Note: the PDK is modified. The flow below ran on ASAP7 with modified .lib files, in which the cells' delays, pin capacitances and power were randomly rescaled. The results are therefore not those of the original ASAP7. The other PDK files (.lef, .gds, wire RC) are unchanged.

--- src/rtl/uart_pkg.sv ---
// rtl/uart_pkg.sv - shared UART receiver types, defaults and bit-period derivation
package uart_pkg;

    localparam int CLK_FREQ_DEFAULT = 50_000_000;
    localparam int BAUD_DEFAULT     = 115200;

    typedef enum logic [1:0] {
        RX_IDLE  = 2'd0,
        RX_START = 2'd1,
        RX_DATA  = 2'd2,
        RX_STOP  = 2'd3
    } rx_state_t;

    function automatic int clks_per_bit(input int clk_freq, input int baud);
        return clk_freq / baud;
    endfunction

endpackage

--- src/rtl/uart_rx.sv ---
// rtl/uart_rx.sv - 8N1 serial receiver; expects an already synchronised rx line
module uart_rx
    import uart_pkg::*;
#(
    parameter int CLKS_PER_BIT = 434
) (
    input  logic       clk,
    input  logic       rst_n,
    input  logic       rx,
    output logic [7:0] data,
    output logic       valid,
    output logic       frame_err
);

    localparam int HALF_BIT = CLKS_PER_BIT / 2;
    localparam int CNT_W    = $clog2(CLKS_PER_BIT);

    rx_state_t        state;
    rx_state_t        state_next;
    logic             rx_prev;
    logic [CNT_W-1:0] cnt;
    logic [2:0]       bit_idx;
    logic [7:0]       shift;

    logic tick_half;
    logic tick_full;
    logic cnt_clr;
    logic sample_data;
    logic sample_stop;

    assign tick_half = (cnt == CNT_W'(HALF_BIT - 1));
    assign tick_full = (cnt == CNT_W'(CLKS_PER_BIT - 1));
    assign data      = shift;

    always_ff @(posedge clk or negedge rst_n) begin
        if (!rst_n) begin
            state <= RX_IDLE;
        end else begin
            state <= state_next;
        end
    end

    always_comb begin
        state_next = state;
        case (state)
            RX_IDLE:  if (rx_prev && !rx) state_next = RX_START;
            RX_START: if (tick_half) state_next = rx ? RX_IDLE : RX_DATA;
            RX_DATA:  if (tick_full && bit_idx == 3'd7) state_next = RX_STOP;
            RX_STOP:  if (tick_full) state_next = RX_IDLE;
            default:  state_next = RX_IDLE;
        endcase
    end

    // The counter restarts at every sample point so later samples land mid-bit.
    always_comb begin
        cnt_clr     = 1'b0;
        sample_data = 1'b0;
        sample_stop = 1'b0;
        case (state)
            RX_IDLE:  cnt_clr = 1'b1;
            RX_START: cnt_clr = tick_half;
            RX_DATA: begin
                cnt_clr     = tick_full;
                sample_data = tick_full;
            end
            RX_STOP: begin
                cnt_clr     = tick_full;
                sample_stop = tick_full;
            end
            default:  cnt_clr = 1'b1;
        endcase
    end

    always_ff @(posedge clk or negedge rst_n) begin
        if (!rst_n) begin
            rx_prev   <= 1'b1;
            cnt       <= '0;
            bit_idx   <= 3'd0;
            shift     <= 8'h00;
            valid     <= 1'b0;
            frame_err <= 1'b0;
        end else begin
            rx_prev   <= rx;
            cnt       <= cnt_clr ? '0 : cnt + CNT_W'(1);
            valid     <= sample_stop & rx;
            frame_err <= sample_stop & ~rx;
            if (state == RX_IDLE) begin
                bit_idx <= 3'd0;
            end else if (sample_data) begin
                shift[bit_idx] <= rx;
                bit_idx        <= bit_idx + 3'd1;
            end
        end
    end

endmodule

--- src/rtl/top_level.sv ---
// rtl/top_level.sv - UART byte monitor: input synchronisers, 2-byte LED buffer, sticky flags
module top_level
    import uart_pkg::*;
#(
    parameter int CLK_FREQ = CLK_FREQ_DEFAULT,
    parameter int BAUD     = BAUD_DEFAULT
) (
    input  logic        CLOCK_50,
    input  logic [3:0]  KEY,
    input  logic        GPIO_3,
    input  logic        GPIO_5,
    output logic [17:0] LEDR
);

    localparam int CLKS_PER_BIT = clks_per_bit(CLK_FREQ, BAUD);

    logic       clk;
    logic       rst_n;
    logic       rx_s1, rx_s2;
    logic       clr_s1, clr_s2;
    logic [7:0] rx_data;
    logic       rx_valid;
    logic       rx_frame_err;
    logic       unused_keys;

    assign clk         = CLOCK_50;
    assign rst_n       = KEY[0];
    assign unused_keys = ^KEY[3:1];

    // Both lines idle high, so synchronisers reset high to avoid a false edge.
    always_ff @(posedge clk or negedge rst_n) begin
        if (!rst_n) begin
            rx_s1  <= 1'b1;
            rx_s2  <= 1'b1;
            clr_s1 <= 1'b1;
            clr_s2 <= 1'b1;
        end else begin
            rx_s1  <= GPIO_3;
            rx_s2  <= rx_s1;
            clr_s1 <= GPIO_5;
            clr_s2 <= clr_s1;
        end
    end

    uart_rx #(
        .CLKS_PER_BIT(CLKS_PER_BIT)
    ) u_rx (
        .clk       (clk),
        .rst_n     (rst_n),
        .rx        (rx_s2),
        .data      (rx_data),
        .valid     (rx_valid),
        .frame_err (rx_frame_err)
    );

    always_ff @(posedge clk or negedge rst_n) begin
        if (!rst_n) begin
            LEDR <= 18'h0;
        end else if (!clr_s2) begin
            LEDR <= 18'h0;
        end else begin
            if (rx_valid) begin
                LEDR[15:8] <= LEDR[7:0];
                LEDR[7:0]  <= rx_data;
                LEDR[16]   <= 1'b1;
            end
            if (rx_frame_err) begin
                LEDR[17] <= 1'b1;
            end
        end
    end

endmodule

--- config.mk ---
export PLATFORM = asap7
export DESIGN_NAME = top_level
export DESIGN_NICKNAME = d
export VERILOG_FILES = /design/src/rtl/uart_pkg.sv /design/src/rtl/uart_rx.sv /design/src/rtl/top_level.sv
export SDC_FILE = /design/constraint.sdc
export NUM_CORES = 1
export LEC_CHECK = 0
export BUFFER_PORTS_ARGS = -buffer_cell BUFx2_ASAP7_75t_R
export CELL_PAD_IN_SITES_DETAIL_PLACEMENT = 0
export CELL_PAD_IN_SITES_GLOBAL_PLACEMENT = 1
export CORE_UTILIZATION = 53
export CORNER = TC
export CTS_BUF_LIST = BUFx4_ASAP7_75t_R
export DETAILED_ROUTE_END_ITERATION = 8
export PLACE_DENSITY_LB_ADDON = 0.1
export SLEW_MARGIN = 5
export SYNTH_ARGS = -nofsm -noshare
export SYNTH_HDL_FRONTEND = slang
export SYNTH_SLANG_ARGS = --single-unit
export TC_NLDM_LIB_FILES = /design/modified/asap7sc7p5t_AO_RVT_TT_nldm_211120.lib /design/modified/asap7sc7p5t_INVBUF_RVT_TT_nldm_220122.lib /design/modified/asap7sc7p5t_OA_RVT_TT_nldm_211120.lib /design/modified/asap7sc7p5t_SIMPLE_RVT_TT_nldm_211120.lib /design/modified/asap7sc7p5t_SEQ_RVT_TT_nldm_220123.lib
--- constraint.sdc ---
# times in ps, capacitances in fF
create_clock -name CLOCK_50 -period 423 [get_ports CLOCK_50]
set_input_delay 0 -clock CLOCK_50 [delete_from_list [all_inputs] [get_ports CLOCK_50]]
set_output_delay 0 -clock CLOCK_50 [all_outputs]
set_load 1 [all_outputs]
--- asap7_excerpts/config.mk ---
# Excerpt of asap7/config.mk
# A value set with ?= is a default, which the design's own settings replace.
export DONT_USE_CELLS          = *x1p*_ASAP7* *xp*_ASAP7*
export DONT_USE_CELLS          += SDF* ICG*
export MIN_ROUTING_LAYER       ?= M2
export MIN_CLK_ROUTING_LAYER   ?= M4
export MAX_ROUTING_LAYER       ?= M7
--- asap7_excerpts/tech.lef ---
# Excerpt of asap7/lef/asap7_tech_1x_201209.lef
LAYER M1
  TYPE ROUTING ;
  DIRECTION VERTICAL ;
  PITCH 0.036 ;
  WIDTH 0.018 ;
END M1
LAYER M2
  TYPE ROUTING ;
  DIRECTION HORIZONTAL ;
  WIDTH 0.018 ;
  PITCH 0.045 0.036 ;
END M2
LAYER M3
  TYPE ROUTING ;
  DIRECTION VERTICAL ;
  PITCH 0.036 ;
  WIDTH 0.018 ;
END M3
LAYER M4
  TYPE ROUTING ;
  DIRECTION HORIZONTAL ;
  PITCH 0.048 ;
  WIDTH 0.024 ;
END M4
LAYER M5
  TYPE ROUTING ;
  DIRECTION VERTICAL ;
  PITCH 0.048 ;
  WIDTH 0.024 ;
END M5
LAYER M6
  TYPE ROUTING ;
  DIRECTION HORIZONTAL ;
  PITCH 0.064 ;
  WIDTH 0.032 ;
END M6
LAYER M7
  TYPE ROUTING ;
  DIRECTION VERTICAL ;
  PITCH 0.064 ;
  WIDTH 0.032 ;
  TYPE ROUTING ;
  DIRECTION VERTICAL ;
END M7
# Excerpt of asap7/lef/asap7sc7p5t_28_R_1x_220121a.lef
SITE asap7sc7p5t
  CLASS CORE ;
  SIZE 0.054 BY 0.270 ;
END asap7sc7p5t
--- asap7_excerpts/setRC.tcl ---
# Excerpt of asap7/setRC.tcl
# Resistance in kohm and capacitance in fF, per um of wire. Final timing uses extracted values instead.
set_layer_rc -layer M2 -resistance 4.62311E-02 -capacitance 1.84542E-01
set_layer_rc -layer M3 -resistance 3.63251E-02 -capacitance 1.53955E-01
set_layer_rc -layer M4 -resistance 2.03083E-02 -capacitance 1.89434E-01
set_layer_rc -layer M5 -resistance 1.93005E-02 -capacitance 1.71593E-01
set_layer_rc -layer M6 -resistance 1.18619E-02 -capacitance 1.76146E-01
set_layer_rc -layer M7 -resistance 1.25311E-02 -capacitance 1.47030E-01
set_wire_rc -signal -resistance 3.23151E-02 -capacitance 1.73323E-01
set_wire_rc -clock -resistance 5.13971E-02 -capacitance 1.44549E-01
--- asap7_excerpts/modified/cells.lib ---
/* modified .lib: these are not the original PDK's values */
/* An excerpt, not the whole library; the values are the modified ones that the flow read. It holds,
   for a selection of cell families, the type with the most instances after synthesis (run 1). It
   also covers part of the worst setup path after layout (run 1). Some of that path's arcs have
   their delay table, with only the index points near the path's slews and loads. Where several
   tables fit an arc's edges, the slowest sets its delay; tables that set no delay on this path are
   left out. Further tables are examples, with their first few index points only. All files have the
   units and conditions of the first. Everything else is left out. */
/* /design/modified/asap7sc7p5t_AO_RVT_TT_nldm_211120.lib (modified) */
library (asap7sc7p5t_AO_RVT_TT_nldm_211120) {
  delay_model : table_lookup;
  capacitive_load_unit (1,ff);
  leakage_power_unit : "1pW";
  time_unit : "1ps";
  voltage_unit : "1V";
  input_threshold_pct_fall : 50;
  input_threshold_pct_rise : 50;
  nom_voltage : 0.7;
  output_threshold_pct_fall : 50;
  output_threshold_pct_rise : 50;
  slew_lower_threshold_pct_fall : 10;
  slew_lower_threshold_pct_rise : 10;
  slew_upper_threshold_pct_fall : 90;
  slew_upper_threshold_pct_rise : 90;
  lu_table_template (delay_template_7x7_x1) {
    variable_1 : input_net_transition;
    variable_2 : total_output_net_capacitance;
  }
  cell (AOI21x1_ASAP7_75t_R) {
    area : 0.11664;
    leakage_power () {
      value : 64.7491;
    }
    pin (Y) {
      direction : output;
      function : "(!A1 * !B) + (!A2 * !B)";
      max_capacitance : 23.04;
      timing () {
        related_pin : "A1";
        timing_sense : negative_unate;
        timing_type : combinational;
        cell_rise (delay_template_7x7_x1) {
          index_1 ("5, 10, 20");
          index_2 ("0.36, 0.72, 1.44");
          values ( \
            "7.31935, 8.68816, 11.3183", \
            "8.43658, 9.7924, 12.4383", \
            "10.1035, 11.7357, 14.676" \
          );
        }
      }
    }
    pin (A1) {
      direction : input;
      capacitance : 1.01239;
    }
    pin (A2) {
      direction : input;
      capacitance : 0.876593;
    }
    pin (B) {
      direction : input;
      capacitance : 1.03228;
    }
  }
}
/* /design/modified/asap7sc7p5t_INVBUF_RVT_TT_nldm_220122.lib (modified) */
library (asap7sc7p5t_INVBUF_RVT_TT_nldm_211120) {
  lu_table_template (delay_template_7x7_x1) {
    variable_1 : input_net_transition;
    variable_2 : total_output_net_capacitance;
  }
  cell (BUFx2_ASAP7_75t_R) {
    area : 0.0729;
    leakage_power () {
      value : 70.9415;
    }
    pin (Y) {
      direction : output;
      function : "A";
      max_capacitance : 92.16;
      timing () {
        related_pin : "A";
        timing_sense : positive_unate;
        timing_type : combinational;
        cell_rise (delay_template_7x7_x1) {
          index_1 ("5, 10, 20");
          index_2 ("1.44, 2.88, 5.76");
          values ( \
            "17.9961, 21.5194, 27.8686", \
            "19.8851, 23.3345, 29.7999", \
            "23.3181, 26.7908, 33.1119" \
          );
        }
      }
    }
    pin (A) {
      direction : input;
      capacitance : 0.587707;
    }
  }
  cell (INVx1_ASAP7_75t_R) {
    area : 0.04374;
    leakage_power () {
      value : 26.6026;
    }
    pin (Y) {
      direction : output;
      function : "!A";
      max_capacitance : 46.08;
      timing () {
        related_pin : "A";
        timing_sense : negative_unate;
        timing_type : combinational;
        cell_rise (delay_template_7x7_x1) {
          index_1 ("5, 10");
          index_2 ("0.72, 1.44");
          values ( \
            "7.04529, 10.0381", \
            "8.87335, 11.8482" \
          );
        }
      }
    }
    pin (A) {
      direction : input;
      capacitance : 0.675722;
    }
  }
}
/* /design/modified/asap7sc7p5t_OA_RVT_TT_nldm_211120.lib (modified) */
library (asap7sc7p5t_OA_RVT_TT_nldm_211120) {
  lu_table_template (delay_template_7x7_x1) {
    variable_1 : input_net_transition;
    variable_2 : total_output_net_capacitance;
  }
  power_lut_template (power_template_7x7_x1) {
    variable_1 : input_transition_time;
    variable_2 : total_output_net_capacitance;
  }
  cell (OA211x2_ASAP7_75t_R) {
    area : 0.11664;
    leakage_power () {
      value : 76.0541;
    }
    pin (Y) {
      direction : output;
      function : "(A1 * B * C) + (A2 * B * C)";
      max_capacitance : 92.16;
      timing () {
        related_pin : "A1";
        timing_sense : positive_unate;
        timing_type : combinational;
        cell_rise (delay_template_7x7_x1) {
          index_1 ("5, 10, 20");
          index_2 ("1.44, 2.88");
          values ( \
            "24.7467, 28.6851", \
            "26.0722, 30.0154", \
            "28.9836, 32.9127" \
          );
        }
      }
      internal_power () {
        related_pin : "C";
        when : "(!A1 * A2 * B)";
        rise_power (power_template_7x7_x1) {
          index_1 ("5, 10");
          index_2 ("1.44, 2.88");
          values ( \
            "0.207994, 0.214826", \
            "0.205816, 0.212802" \
          );
        }
      }
    }
    pin (A1) {
      direction : input;
      capacitance : 0.395355;
    }
    pin (A2) {
      direction : input;
      capacitance : 0.418695;
    }
    pin (B) {
      direction : input;
      capacitance : 0.318988;
    }
    pin (C) {
      direction : input;
      capacitance : 0.327608;
    }
  }
}
/* /design/modified/asap7sc7p5t_SIMPLE_RVT_TT_nldm_211120.lib (modified) */
library (asap7sc7p5t_SIMPLE_RVT_TT_nldm_211120) {
  lu_table_template (delay_template_7x7_x1) {
    variable_1 : input_net_transition;
    variable_2 : total_output_net_capacitance;
  }
  power_lut_template (power_template_7x7_x1) {
    variable_1 : input_transition_time;
    variable_2 : total_output_net_capacitance;
  }
  cell (AND3x1_ASAP7_75t_R) {
    area : 0.08748;
    pin (Y) {
      direction : output;
      function : "(A * B * C)";
      max_capacitance : 46.08;
      timing () {
        related_pin : "C";
        timing_sense : positive_unate;
        timing_type : combinational;
        cell_rise (delay_template_7x7_x1) {
          index_1 ("10, 20, 40");
          index_2 ("0.72, 1.44");
          values ( \
            "16.5134, 19.0582", \
            "17.7043, 20.2424", \
            "19.6776, 22.278" \
          );
        }
      }
    }
    pin (A) {
      direction : input;
      capacitance : 0.518984;
    }
    pin (B) {
      direction : input;
      capacitance : 0.486653;
    }
    pin (C) {
      direction : input;
      capacitance : 0.486015;
    }
  }
  cell (AND4x1_ASAP7_75t_R) {
    area : 0.10206;
    leakage_power () {
      value : 67.2533;
    }
    pin (Y) {
      direction : output;
      function : "(A * B * C * D)";
      max_capacitance : 46.08;
      internal_power () {
        related_pin : "D";
        rise_power (power_template_7x7_x1) {
          index_1 ("5, 10, 20");
          index_2 ("0.72, 1.44, 2.88");
          values ( \
            "0.141541, 0.146552, 0.1531", \
            "0.137069, 0.14194, 0.148379", \
            "0.131095, 0.135749, 0.141988" \
          );
        }
      }
    }
    pin (A) {
      direction : input;
      capacitance : 0.523266;
    }
    pin (B) {
      direction : input;
      capacitance : 0.486218;
    }
    pin (C) {
      direction : input;
      capacitance : 0.483388;
    }
    pin (D) {
      direction : input;
      capacitance : 0.499646;
    }
  }
  cell (NAND2x1_ASAP7_75t_R) {
    area : 0.08748;
    leakage_power () {
      value : 47.4425;
    }
    pin (Y) {
      direction : output;
      function : "(!A) + (!B)";
      max_capacitance : 46.08;
      timing () {
        related_pin : "A";
        timing_sense : negative_unate;
        timing_type : combinational;
        cell_rise (delay_template_7x7_x1) {
          index_1 ("5, 10, 20");
          index_2 ("0.72, 1.44");
          values ( \
            "8.09414, 10.4062", \
            "9.43215, 11.8201", \
            "12.2855, 14.6285" \
          );
        }
      }
    }
    pin (A) {
      direction : input;
      capacitance : 1.02979;
    }
    pin (B) {
      direction : input;
      capacitance : 1.02994;
    }
  }
  cell (NOR3x1_ASAP7_75t_R) {
    area : 0.16038;
    leakage_power () {
      value : 59.0222;
    }
    pin (Y) {
      direction : output;
      function : "(!A * !B * !C)";
      max_capacitance : 46.08;
      timing () {
        related_pin : "A";
        timing_sense : negative_unate;
        timing_type : combinational;
        cell_rise (delay_template_7x7_x1) {
          index_1 ("5, 10, 20");
          index_2 ("0.72, 1.44, 2.88");
          values ( \
            "6.59761, 8.74879, 12.9274", \
            "7.56727, 9.7781, 13.9257", \
            "9.29297, 11.8354, 16.0007" \
          );
        }
      }
    }
    pin (A) {
      direction : input;
      capacitance : 1.06583;
    }
    pin (B) {
      direction : input;
      capacitance : 1.03535;
    }
    pin (C) {
      direction : input;
      capacitance : 1.00051;
    }
  }
  cell (OR4x2_ASAP7_75t_R) {
    area : 0.11664;
    pin (Y) {
      direction : output;
      function : "(A) + (B) + (C) + (D)";
      max_capacitance : 92.16;
      timing () {
        related_pin : "B";
        timing_sense : positive_unate;
        timing_type : combinational;
        cell_fall (delay_template_7x7_x1) {
          index_1 ("40, 80");
          index_2 ("1.44, 2.88, 5.76");
          values ( \
            "57.6874, 62.983, 71.3888", \
            "67.2358, 72.6858, 81.1334" \
          );
        }
      }
    }
    pin (A) {
      direction : input;
      capacitance : 0.641792;
    }
    pin (B) {
      direction : input;
      capacitance : 0.595703;
    }
    pin (C) {
      direction : input;
      capacitance : 0.59219;
    }
    pin (D) {
      direction : input;
      capacitance : 0.610997;
    }
  }
  cell (OR5x1_ASAP7_75t_R) {
    area : 0.11664;
    leakage_power () {
      value : 47.6297;
    }
    pin (Y) {
      direction : output;
      function : "(A) + (B) + (C) + (D) + (E)";
      max_capacitance : 46.08;
    }
    pin (A) {
      direction : input;
      capacitance : 0.557994;
    }
    pin (B) {
      direction : input;
      capacitance : 0.50724;
    }
    pin (C) {
      direction : input;
      capacitance : 0.505446;
    }
    pin (D) {
      direction : input;
      capacitance : 0.506127;
    }
    pin (E) {
      direction : input;
      capacitance : 0.54642;
    }
  }
  cell (TIEHIx1_ASAP7_75t_R) {
    area : 0.04374;
    leakage_power () {
      value : 0.640088;
    }
    pin (H) {
      direction : output;
      function : "1";
    }
  }
  cell (XNOR2x2_ASAP7_75t_R) {
    area : 0.16038;
    leakage_power () {
      value : 153.749;
    }
    pin (Y) {
      direction : output;
      function : "(A * B) + (!A * !B)";
      max_capacitance : 92.16;
    }
    pin (A) {
      direction : input;
      capacitance : 0.87539;
    }
    pin (B) {
      direction : input;
      capacitance : 0.846313;
    }
  }
  cell (XOR2x2_ASAP7_75t_R) {
    area : 0.16038;
    pin (Y) {
      direction : output;
      function : "(A * !B) + (!A * B)";
      max_capacitance : 92.16;
      timing () {
        related_pin : "B";
        timing_sense : negative_unate;
        timing_type : combinational;
        when : "A";
        cell_rise (delay_template_7x7_x1) {
          index_1 ("20, 40");
          index_2 ("1.44, 2.88");
          values ( \
            "42.6455, 46.9283", \
            "49.2857, 53.6429" \
          );
        }
      }
    }
    pin (A) {
      direction : input;
      capacitance : 0.828753;
    }
    pin (B) {
      direction : input;
      capacitance : 0.874828;
    }
  }
}
/* /design/modified/asap7sc7p5t_SEQ_RVT_TT_nldm_220123.lib (modified) */
library (asap7sc7p5t_SEQ_RVT_TT_nldm_220123) {
  lu_table_template (delay_template_7x7) {
    variable_1 : input_net_transition;
    variable_2 : total_output_net_capacitance;
  }
  power_lut_template (passive_power_template_7x1) {
    variable_1 : input_transition_time;
  }
  cell (DFFASRHQNx1_ASAP7_75t_R) {
    area : 0.37908;
    leakage_power () {
      value : 124.079;
    }
    pin (QN) {
      direction : output;
      function : "IQN";
      max_capacitance : 46.08;
      timing () {
        related_pin : "CLK";
        timing_sense : non_unate;
        timing_type : rising_edge;
        cell_fall (delay_template_7x7) {
          index_1 ("10, 20, 40");
          index_2 ("5.76, 11.52");
          values ( \
            "53.5434, 67.5961", \
            "55.7295, 69.7833", \
            "59.4161, 73.4799" \
          );
        }
      }
    }
    pin (CLK) {
      direction : input;
      capacitance : 0.416609;
      internal_power () {
        when : "(!D * !RESETN * !SETN * !QN)";
        rise_power (passive_power_template_7x1) {
          index_1 ("5, 10, 20");
          values ( \
            "0.299056, 0.295801, 0.290335" \
          );
        }
      }
    }
    pin (D) {
      direction : input;
      capacitance : 0.505511;
    }
    pin (RESETN) {
      direction : input;
      capacitance : 0.665811;
    }
    pin (SETN) {
      direction : input;
      capacitance : 0.971505;
    }
    ff (IQN,IQNN) {
      clear : "!SETN";
      clocked_on : "CLK";
      next_state : "!D";
      preset : "!RESETN";
    }
  }
}
# results with the modified .lib
* The excerpt's cells in the synthesized netlist (run 1) *
instances and area
  cell              count  total area (um^2)
  DFFASRHQNx1       47     17.817
  INVx1             40     1.750
  BUFx2             25     1.822
  NAND2x1           20     1.750
  AND4x1            18     1.837
  OA211x2           16     1.866
  OR5x1             11     1.283
  AND3x1            5      0.437
  AOI21x1           3      0.350
  XNOR2x2           2      0.321
  XOR2x2            2      0.321
  OR4x2             2      0.233
  NOR3x1            1      0.160
  TIEHIx1           1      0.044
  other types (18)  49     5.045
  total             242    35.036

* Slew, load and delay along the final worst setup path (run 1) *
Extracted parasitics: loads include the wires, and delays are computed at the effective capacitance, not at the whole load.

launch
  kind = register to register
  launch clock arrival = 59.7 ps

arc by arc
  cell         timing arc  edge in and out  wire delay to the input (ps)  input slew (ps)  load capacitance (fF)  arc delay (ps)
  DFFASRHQNx1  CLK to QN   rise to fall     0.0                           25.7             6.24                   57.7
  OR4x2        B to Y      fall to fall     0.4                           40.0             3.69                   65.2
  OR5x1        E to Y      fall to fall     0.5                           29.5             1.51                   61.9
  XOR2x2       B to Y      fall to rise     0.1                           25.1             0.57                   41.7
  AND3x1       C to Y      rise to rise     0.0                           10.1             0.70                   16.4

at the end point
  data arrival time = 303.8 ps
  data required time = 471.7 ps
  slack = 168.0 ps

# results with the modified .lib
==> results of run 1 <==
## cells by family after synthesis
logic type / Yosys count / share of synthesized area [%]
AOI/OAI and AO/OA: 39 / 12.7
xor gates and xnor gates: 4 / 1.83
buffers and inverters: 72 / 12.0
other: 1 / 0.125
and+or+nand+nor: 79 / 22.5
DFF: 47 / 50.9
## per-layer routing
metal	vias to the layer above	part of all wire, %	wire [um]	global-route usage, %
M3	131	53	306	16.2
M1	883	-	-	-
M4	14	9.1	52	2.19
M5	0	1.6	9	1.73
M2	1289	36	205	15.2
M7	-	0	0	0
M6	0	0	0	0
## power groups by stage
stage | Sequential, mW | Combinational (mW) | Clock (mW)
global route | 0.120 | 0.0434 | 0.0855
global placement | 0.122 | 0.0384 | 0
CTS | 0.119 | 0.0411 | 0.0824
finish | 0.119 | 0.0414 | 0.0809
floorplan | 0.119 | 0.0374 | 0
detailed placement | 0.122 | 0.0387 | 0
## stage by stage
stage               setup slack (ps)  power (mW)  cells
global route                     162       0.249    355
floorplan                        182       0.156    288
global placement                 174       0.160    338
finish                           168       0.241    355
CTS                              168       0.243    355
detailed placement               173       0.161    338
## how the worst max path moves through the flow
| stage | end | slack (ps) | depth (start not counted) |
|---|---|---|---|
| after global routing | u_rx.cnt[8] | 162 | 4 |
| final | u_rx.cnt[8] | 168 | 4 |
| after global placement | u_rx.cnt[8] | 174 | 4 |
| after detailed placement | u_rx.cnt[8] | 173 | 4 |
| after floorplan | u_rx.cnt[8] | 182 | 4 |
| after CTS | u_rx.cnt[8] | 168 | 4 |
## synthesized netlist by cell type, types with 4 or more instances
cell type / instances / share of area, %
OR4x1_ASAP7_75t_R: 4 / 1.2
OA21x2_ASAP7_75t_R: 11 / 3.2
DFFASRHQNx1_ASAP7_75t_R: 47 / 51
AND5x1_ASAP7_75t_R: 4 / 1.3
OA211x2_ASAP7_75t_R: 16 / 5.3
AND3x1_ASAP7_75t_R: 5 / 1.2
INVx1_ASAP7_75t_R: 40 / 5.0
NAND2x1_ASAP7_75t_R: 20 / 5.0
OR5x1_ASAP7_75t_R: 11 / 3.7
BUFx2_ASAP7_75t_R: 25 / 5.2
AND4x1_ASAP7_75t_R: 18 / 5.2
OR3x1_ASAP7_75t_R: 8 / 2.0
## registers in the layout, indices dropped and copies added, names as in the netlist
name            count
clr_s2              1
u_rx.data           8
u_rx.frame_err      1
u_rx.cnt            9
rx_s2               1
u_rx.bit_idx        3
clr_s1              1
u_rx.rx_prev        1
LEDR               18
u_rx.valid          1
rx_s1               1
u_rx.state          2
## final cells by class
cell class / instances / area (um2) / area share (%)
tie cells: 47 / 2.06 / 5.23
repair buffers: 30 / 2.19 / 5.56
clock inverters: 3 / 0.160 / 0.408
inverters: 43 / 1.94 / 4.93
clock buffers: 5 / 0.510 / 1.30
flip-flops and latches: 47 / 17.8 / 45.3
multi-input cells: 122 / 13.0 / 33.0
well taps: 58 / 1.69 / 4.30
==> summary by stage, run 1 <==
Outcome
The run finished with clean final reports.

Worst setup path
The worst reg2reg path startpoint is u_rx.cnt[0]. The worst setup path is launched from a register. The data required time at the worst endpoint is 472 ps. The endpoint identified for the worst register-to-register timing path is u_rx.cnt[8].

The largest fanout on the critical path is 8. Across all register-to-register paths, the minimum setup slack is 168 ps. The largest single stage delay on the critical path is 65 ps. The slowest stage of the critical path is the OR4x2_ASAP7_75t_R cell. The capturing element type of the critical path is a register. The type of the setup path with the least slack is register to register. The cell family contributing the most delay on the critical path is simple AND/OR/NAND/NOR gates.

The count of buffering cells on the critical path with inverters included is 0. The worst register-to-register path has a depth of 4. The beginning of the critical path is u_rx.cnt[0]. The data arrival time of the worst path is 304 ps.

Walking the worst path, the cells encountered are OR4x2 > OR5x1 > XOR2x2 > AND3x1.

Timing
The part of the cycle the worst path needs is 60.3%. The total count of max-transition violations in the final report is 0. The setup TNS is 0 ps.

The worst pin sits at a relative slew slack of 32.1%. The maximum achievable frequency is 3920 MHz. Setup violations remaining at the end of the flow were counted as 0.

The clock arrives with 3.12 ps of skew. The smallest hold slack is 3.11 ps. At the pin with the least slew margin, the transition time is 217 ps. The final hold violation count is 0. Setup repair after global routing left no endpoint under its margin. The clock period minus final worst setup slack is 255 ps.

Detailed routing
The final layout contains routed wiring with a total length of 573 um. The average routed wire per standard cell is 1.61 um. The final route contains 2317 vias. The number of detailed-routing iterations run before antenna repair is 2.

The via density per instance is 6.53. The total DRC errors in the routed layout is 0. The violation count after the first detailed-routing iteration is 111. The number of routed nets with antenna violations is 0.

Synthesis
The instance count of the mapped netlist is 242. The number of unique standard cell types used by synthesis is 32. Among all flip-flop cells after synthesis, the most frequent one is DFFASRHQNx1_ASAP7_75t_R. The synthesized area per cell is 0.145 um2.

The sequential-to-total area share from yosys stat is 50.9%. The fraction of registers with async set or reset after synthesis is 100%. The post-synthesis sequential element count is 47. The cell area that synthesis handed to floorplanning was 35.0 um2.

For this run, the number of Yosys warnings is 1.

Global routing
The pin count of the biggest net entering global routing is 48. The first global-routing pass estimated 963 um of wire. The via count of the first global-routing pass is 2119. The remaining global-route overflow is 0.

In the global route stage, overall resource usage came out at 7.31%.

Cells and area
Once layout is done, the placed cells without fillers occupy 39.3 um2. The number of antenna cells inserted is 0. The final net count is 303. In the final layout, the share of cells above drive strength 1 is 26.3%. In the layout the commonest cells are DFFASRHQNx1_ASAP7_75t_R, TIEHIx1_ASAP7_75t_R, INVx1_ASAP7_75t_R, BUFx2_ASAP7_75t_R, NAND2x1_ASAP7_75t_R. The layout-stage area growth over the synthesis result is 12.3%. The share of the core filled with cells in the final layout is 62.0%. The fill cell total of the finished layout is 338.

Power
The part of the total power dissipated in sequential elements is 49.4%. The worst-case IR drop observed on VDD is 2.10 mV. The relative contribution of the clock network to total power is 33.5%. Combinational logic is responsible for 17.1% of the overall power. The net switching component of the power is 71.8 uW. The switching fraction of total power is 29.7%.

The leakage dissipation is 13.8 nW. The internal portion of total power is 170 uW. Power spread over the standard cell area amounts to 6140 mW/mm2.

Clock tree
The later-pin clock latency in the skew report is 60 ps. In this run, post-CTS hold repair placed 9 buffers. Clock-pin slew was measured on the worst setup and hold paths at 26 ps. The post-CTS setup repair buffer count is 0. The TritonCTS buffer count is 5. The TritonCTS sink count is 47. The post-cts resize count is 0. The clock tree root driver cell is BUFx4_ASAP7_75t_R. The H-tree level count is 2.

The maximum clock insertion buffer count is 2. TritonCTS built the clock tree.

Die
The core area is 63.4 um2. The chip width is 10.1 um. In this run the count of I/O pins placed on the die edge is 25. The die covers 103 um2. For this configuration, the core starts out at a cell density of 55.2%. From bottom edge to top edge, the die measures 10.1 um. The initialized floorplan defines 29 standard-cell rows.

Place
In this run the tool buffered the top-level ports with 21 buffer cells. At the end of routability-driven placement, the weighted congestion stood at 0.511. Once placement finished, the instance area stood at 38.0 um2. The wire-length estimate of the detail-placed layout is 383 um.

Hold path
The path class of the lowest-slack min-delay path is primary input to asynchronous set/reset pin.

Flow run
Max-cap violations in this run came to 0.
Note: power is estimated with default switching activity, not from simulation.
==> run 2, diff against run 1 <==
- CORE_UTILIZATION: 53 -> 45
- clock period: 423 -> 215 ps (I/O delays scaled with it)
# results with the modified .lib
==> summary by stage, run 2 (synthesized netlist as in run 1, its figures left out) <==
Outcome
Run status: finished with violations (was complete, no violations). The final reports fail on setup timing.

Detailed routing
The wire length on M3 came to 326 um (was 306 um). The number of routed nets with antenna violations is 0 (unchanged). The detailed-route wire length is 629 um (was 573 um). The average routed wire per standard cell is 1.62 um (was 1.61 um). The total DRC errors in the routed layout was 0 (unchanged). The total number of vias was 2495 (was 2317). The length of routed M4 wiring is 41 um (was 52 um). The via density per instance is 6.41 (was 6.53). The number of detailed-routing iterations run before antenna repair is 3 (was 2). The violation count after the first detailed-routing iteration is 61 (was 111).

The post-route M2 wirelength is 247 um (was 205 um).

Cells and area
The number of flip-flops under the largest register name was 18 (unchanged). The share of cells above drive strength 1 was 32.9% (was 26.3%). The number of antenna cells inserted came to 0 (unchanged).

Most used cells in the layout excluding fill and tap cells: DFFASRHQNx1_ASAP7_75t_R, TIEHIx1_ASAP7_75t_R, INVx1_ASAP7_75t_R, BUFx2_ASAP7_75t_R, BUFx3_ASAP7_75t_R (was DFFASRHQNx1_ASAP7_75t_R, TIEHIx1_ASAP7_75t_R, INVx1_ASAP7_75t_R, BUFx2_ASAP7_75t_R, NAND2x1_ASAP7_75t_R). The count of placed standard cells in the final layout, fillers left out is 389 (was 355). The final net count is 332 (was 303).

The final non-filler cell area is 42.2 um2 (was 39.3 um2). The fill cell total of the finished layout is 444 (was 338). The share of the core filled with cells in the final layout is 55.8% (was 62.0%). The largest register by flop count is LEDR (unchanged). The layout-stage area growth over the synthesis result was 20.5% (was 12.3%).

Clock tree
The clock tree root driver cell is BUFx4_ASAP7_75t_R (unchanged). The TritonCTS buffer count is 5 (unchanged). The later-pin clock latency in the skew report is 60 ps (about the same). The clock-pin transition on the worst setup and hold timing paths is 26 ps (about the same). The H-tree level count was 2 (unchanged). The TritonCTS sink count is 47 (unchanged). The maximum clock insertion buffer count is 2 (unchanged). The CTS tree is built (unchanged).

Power
The part of the power in combinational logic is 28.0% (was 17.1%). The internal portion of total power is 393 uW (was 170 uW). The switching fraction of total power came to 28.0% (was 29.7%). The total power of the final layout came to 545 uW (was 241 uW). The relative contribution of the clock network to total power is 31.4% (was 33.5%). The leakage dissipation is 16.5 nW (was 13.8 nW). The net switching component of the power is 153 uW (was 71.8 uW). The total power per unit cell area was 12900 mW/mm2 (was 6140 mW/mm2).

The part of the total power dissipated in sequential elements is 40.6% (was 49.4%). The peak supply drop is 3.26 mV (was 2.10 mV).

Flow run
The number of max-capacitance violations reported was 0 (unchanged).

Timing
The total count of max-transition violations in the final report is 0 (unchanged). The number of setup violations in the final report came to 3 (was 0). Setup repair after global routing missed its margin: true (was false). The worst clock skew is 4.10 ps (was 3.12 ps). The final hold violation count is 0 (unchanged).

The setup TNS was -10.9 ps (was 0 ps). The worst setup margin is -9.95 ps (was 168 ps). The tightest slew margin relative to the limit is 69.0% (was 32.1%). The slew at the pin closest to its max-slew limit came to 99.2 ps (was 217 ps). The smallest hold slack is 1.90 ps (was 3.11 ps).

The part of the cycle the worst path needs is 105% (was 60.3%). The clock period minus final worst setup slack came to 225 ps (was 255 ps). The maximum achievable frequency is 4450 MHz (was 3920 MHz).

Place
The number of placed cells counting well taps is 368 (was 338). The worst slack at placement is -10.4 ps (was 173 ps). The detailed placer's ending HPWL came to 421 um (was 383 um).

The number of input and output port buffers inserted is 21 (unchanged). The total placed instance area is 40.4 um2 (was 38.0 um2). The routability-driven placement congestion ratio is 0.517 (was 0.511).

Worst setup path
The data required time at the worst endpoint came to 266 ps (was 472 ps). The capturing element type of the critical path is a register (unchanged). The kind of start point of the critical path is a register (unchanged).

The flop-to-flop setup slack is -10 ps (was 168 ps). The data arrival time of the worst path is 276 ps (was 304 ps). The beginning of the critical path is u_rx.cnt[0] (unchanged). The endpoint of the most critical register-to-register path is u_rx.cnt[8] (unchanged).

The largest fanout on the critical path is 5 (was 8). The type of the setup path with the least slack is register to register (unchanged). The endpoint of the most critical setup path is u_rx.cnt[8] (unchanged). The path depth of the worst reg2reg path came to 4 (unchanged).

The worst reg2reg path startpoint was u_rx.cnt[0] (unchanged).

Die
The chip width was 10.8 um (was 10.1 um). The initial core utilization is 46.4% (was 55.2%). The core area is 75.6 um2 (was 63.4 um2). The number of rows created at floorplan is 32 (was 29). The full die area is 117 um2 (was 103 um2). The count of pins on the block boundary is 25 (unchanged). The vertical die dimension was 10.8 um (was 10.1 um).

Global routing
The aggregate global-route resource usage is 6.99% (was 7.31%). The wire length of the first global-routing pass is 1030 um (was 963 um). The remaining global-route overflow is 0 (unchanged). The via count of the first global-routing pass is 2177 (was 2119). The pin count of the biggest net entering global routing came to 29 (was 48).

Hold path
The path class of the lowest-slack min-delay path is primary input to asynchronous set/reset pin (unchanged).
-- run 2: cell types whose count changed in the layout (fill, tap and decap cells not counted), sizes merged --
| cell | change |
|---|---|
| INV | -2 |
| OR5 | +1 |
| OR4 | +1 |
| BUF | +28 |
-- run 2: worst max-delay path: stages (launching register included) --
cell                     delay [ps]
DFFASRHQNx1_ASAP7_75t_R          51
OR4x2_ASAP7_75t_R                57
OR5x1_ASAP7_75t_R                50
XOR2x2_ASAP7_75t_R               40
AND3x1_ASAP7_75t_R               16
-- run 2: worst min-delay path by stage --
stage               startpoint            to  depth (start not counted)  slack (ps)
CTS                     KEY[0]  u_rx.data[1]                          4           3
detailed placement      GPIO_3         rx_s1                          1           9
global placement        GPIO_5        clr_s1                          1           9
floorplan               KEY[0]        clr_s1                          0         -17
finish                  KEY[0]  u_rx.data[0]                          4           2
global route            KEY[0]       LEDR[0]                          4           5
-- run 2: per-layer routing --
metal / track usage [%] / share of wire [%]
M3: 14.7 / 52
M6: 0 / 0
M7: 0 / 0
M4: 1.82 / 6.5
M2: 15.6 / 39
M5: 1.81 / 2.2
-- run 2: layout make-up --
cell class              instances  area (um2)  share of cell area (%)
multi-input cells             124        13.2                    31.3
clock inverters                 1      0.0729                   0.173
tie cells                      47        2.06                    4.87
clock buffers                   6       0.612                    1.45
well taps                      64        1.87                    4.42
inverters                      43        1.94                    4.59
flip-flops and latches         47        17.8                    42.2
repair buffers                 57        4.64                    11.0
-- run 2: power groups by stage --
| stage | combinational (mW) | clock [mW] | sequential, mW |
|---|---|---|---|
| after detailed placement | 0.135 | 0 | 0.227 |
| after global placement | 0.134 | 0 | 0.227 |
| after CTS | 0.150 | 0.174 | 0.221 |
| after floorplan | 0.0735 | 0 | 0.234 |
| final | 0.153 | 0.171 | 0.222 |
| after global routing | 0.160 | 0.180 | 0.223 |
-- run 2: timing repair --
action	in CTS	in global routing
gates cloned	1	1
setup buffers	1	0
pin swaps	10	4
hold endpoints to repair	22	0
setup endpoints to repair	12	11
hold buffers	11	0
gates resized for setup	0	1
==> run 3, diff against run 2 <==
- CORE_UTILIZATION: 45 -> 50
- GPL_ROUTABILITY_DRIVEN: default -> 0
- clock period: 215 -> 230 ps (I/O delays scaled with it)
# results with the modified .lib
==> summary by stage, run 3 (synthesized netlist as in run 1, its figures left out) <==
Outcome
Run status: complete, no violations (was finished with violations).

Detailed routing
The number of routed nets with antenna violations was 0 (unchanged). The number of detailed-routing iterations run before antenna repair came to 4 (was 3). The detailed-route wire length is 591 um (was 629 um). The average routed wire per standard cell is 1.56 um (was 1.62 um). The violation count after the first detailed-routing iteration is 50 (was 61). The via density per instance is 6.35 (was 6.41). The length of routed M4 wiring was 39 um (was 41 um). The wire length on M3 is 306 um (was 326 um). The top metal layer carrying routed signals is M5 (unchanged). The post-route M2 wirelength is 233 um (was 247 um). The total DRC errors in the routed layout is 0 (unchanged). The total number of vias came to 2400 (was 2495).

Timing
The tightest slew margin relative to the limit came to 67.4% (was 69.0%). The clock period minus final worst setup slack is 227 ps (was 225 ps). The part of the cycle the worst path needs came to 98.9% (was 105%). The smallest hold slack is 1.35 ps (was 1.90 ps). The final hold violation count is 0 (unchanged).

The worst clock skew was 4.18 ps (was 4.10 ps). The slew at the pin closest to its max-slew limit is 104 ps (was 99.2 ps). The maximum achievable frequency is 4400 MHz (was 4450 MHz). The total count of max-transition violations in the final report is 0 (unchanged). The number of setup violations in the final report was 0 (was 3). Setup repair after global routing missed its margin: true (unchanged).

Worst setup path
The data arrival time of the worst path is 275 ps (was 276 ps). The cell class contributing the biggest share of worst-path delay is simple AND/OR/NAND/NOR gates (unchanged). The largest fanout on the critical path is 5 (unchanged). The kind of start point of the critical path is a register (unchanged). The count of buffering cells on the critical path with inverters included came to 0 (unchanged). The capturing element type of the critical path is a register (unchanged). The data required time at the worst endpoint was 278 ps (was 266 ps). The delay of the slowest cell on the worst path is 58 ps (was 57 ps). The type of the setup path with the least slack is register to register (unchanged). Critical path cell sequence: OR4x2 > OR5x1 > XOR2x2 > AND3x1 (unchanged).

The slowest cell on the critical path is OR4x2_ASAP7_75t_R (unchanged).

Cells and area
The final net count came to 325 (was 332). Most used cells in the layout excluding fill and tap cells: DFFASRHQNx1_ASAP7_75t_R, TIEHIx1_ASAP7_75t_R, INVx1_ASAP7_75t_R, BUFx2_ASAP7_75t_R, NAND2x1_ASAP7_75t_R (was DFFASRHQNx1_ASAP7_75t_R, TIEHIx1_ASAP7_75t_R, INVx1_ASAP7_75t_R, BUFx2_ASAP7_75t_R, BUFx3_ASAP7_75t_R). The final non-filler cell area is 41.4 um2 (was 42.2 um2). The share of cells above drive strength 1 was 31.4% (was 32.9%). The layout-stage area growth over the synthesis result is 18.1% (was 20.5%). The number of flip-flops under the largest register name is 18 (unchanged). The fill cell total of the finished layout is 368 (was 444). The area of the multi-input gates was 13.1 um2 (was 13.2 um2). The largest register by flop count is LEDR (unchanged). The count of placed standard cells in the final layout, fillers left out is 378 (was 389). The number of antenna cells inserted is 0 (unchanged). The register area is 17.8 um2 (unchanged).

Power
The net switching component of the power is 136 uW (was 153 uW). The part of the power in combinational logic is 26.2% (was 28.0%). The total power of the final layout is 494 uW (was 545 uW).

The peak supply drop was 4.18 mV (was 3.26 mV). The part of the total power dissipated in sequential elements came to 42.0% (was 40.6%). The total power per unit cell area was 11900 mW/mm2 (was 12900 mW/mm2). The internal portion of total power is 358 uW (was 393 uW).

The leakage dissipation is 15.7 nW (was 16.5 nW). The relative contribution of the clock network to total power is 31.8% (was 31.4%). The switching fraction of total power is 27.6% (was 28.0%).

Place
The total placed instance area is 39.7 um2 (was 40.4 um2). The detailed placer's ending HPWL is 406 um (was 421 um). The number of placed cells counting well taps came to 358 (was 368). The number of input and output port buffers inserted was 21 (unchanged).

Global routing
The wire length of the first global-routing pass is 951 um (was 1030 um). The via count of the first global-routing pass was 2098 (was 2177). The pin count of the biggest net entering global routing was 34 (was 29). The remaining global-route overflow is 0 (unchanged). The aggregate global-route resource usage is 6.68% (was 6.99%).

Die
The initial core utilization is 52.0% (was 46.4%). The number of rows created at floorplan is 30 (was 32). The vertical die dimension came to 10.4 um (was 10.8 um). The core area is 67.4 um2 (was 75.6 um2). The count of pins on the block boundary is 25 (unchanged). The chip width is 10.4 um (was 10.8 um). The full die area is 108 um2 (was 117 um2).

Clock tree
The TritonCTS sink count is 47 (unchanged). The clock tree root driver cell is BUFx4_ASAP7_75t_R (unchanged). The later-pin clock latency in the skew report came to 60 ps (about the same).

The post-cts resize count is 0 (unchanged). The CTS tree is built (unchanged). The TritonCTS buffer count is 5 (unchanged). The maximum clock insertion buffer count came to 2 (unchanged).

The H-tree level count was 2 (unchanged). The clock-pin transition on the worst setup and hold timing paths is 25 ps (was 26 ps).

Flow run
The number of max-capacitance violations reported is 0 (unchanged).

Hold path
The path class of the lowest-slack min-delay path was primary input to asynchronous set/reset pin (unchanged).
-- run 3: routing by layer --
layer / vias up / track usage, %
M2: 1344 / 14.7
M4: 12 / 2.05
M6: 0 / 0
M5: 0 / 1.59
M1: 930 / -
M3: 114 / 14.1
M7: - / 0
-- run 3: what timing repair did --
item,4_1_cts,5_1_grt
setup endpoints to repair,0,8
setup buffers,0,1
hold endpoints to repair,21,0
hold buffers,11,0
-- run 3: power groups by stage --
stage | combinational, mW | clock, mW | sequential (mW)
2_1_floorplan | 0.0687 | 0 | 0.219
3_3_place_gp | 0.115 | 0 | 0.212
3_5_place_dp | 0.115 | 0 | 0.212
4_1_cts | 0.121 | 0.161 | 0.207
5_1_grt | 0.133 | 0.166 | 0.208
6_report | 0.129 | 0.157 | 0.207
-- run 3: layout make-up --
type,instances,share of cell area [%]
repair buffers,51,9.79
flip-flops and latches,47,43.0
tie cells,47,4.97
clock buffers,6,1.48
clock inverters,1,0.176
inverters,43,4.68
well taps,60,4.23
multi-input cells,123,31.6
-- run 3: worst paths after layout --
kind / startpoint / to / slack (ps) / depth (start not counted)
min in group CLOCK_50: GPIO_3 / rx_s1 / 18 / 5
worst max-delay path: u_rx.cnt[1] / u_rx.cnt[8] / 3 / 4
worst min register to register: clr_s1 / clr_s2 / 32 / 1
max in group asynchronous: KEY[0] / clr_s2 / 171 / 4
worst max register to register: u_rx.cnt[1] / u_rx.cnt[8] / 3 / 4
worst min-delay path: KEY[0] / u_rx.data[2] / 1 / 4
-- run 3: worst reg2reg max path, stage delays in order, from the launching register on --
cell                     delay [ps]
DFFASRHQNx1_ASAP7_75t_R          49
OR4x2_ASAP7_75t_R                59
OR5x1_ASAP7_75t_R                51
XOR2x2_ASAP7_75t_R               41
AND3x1_ASAP7_75t_R               17
-- run 3: through the flow --
stage	worst slack [ps]	utilization (%)	TNS (ps)
5_1_grt	-2.13	61.5	-2.13
3_3_place_gp	4.64	58.9	0
3_5_place_dp	4.36	58.9	0
6_report	2.53	61.5	0
2_1_floorplan	-0.452	-	-0.452
4_1_cts	1.23	61.1	0
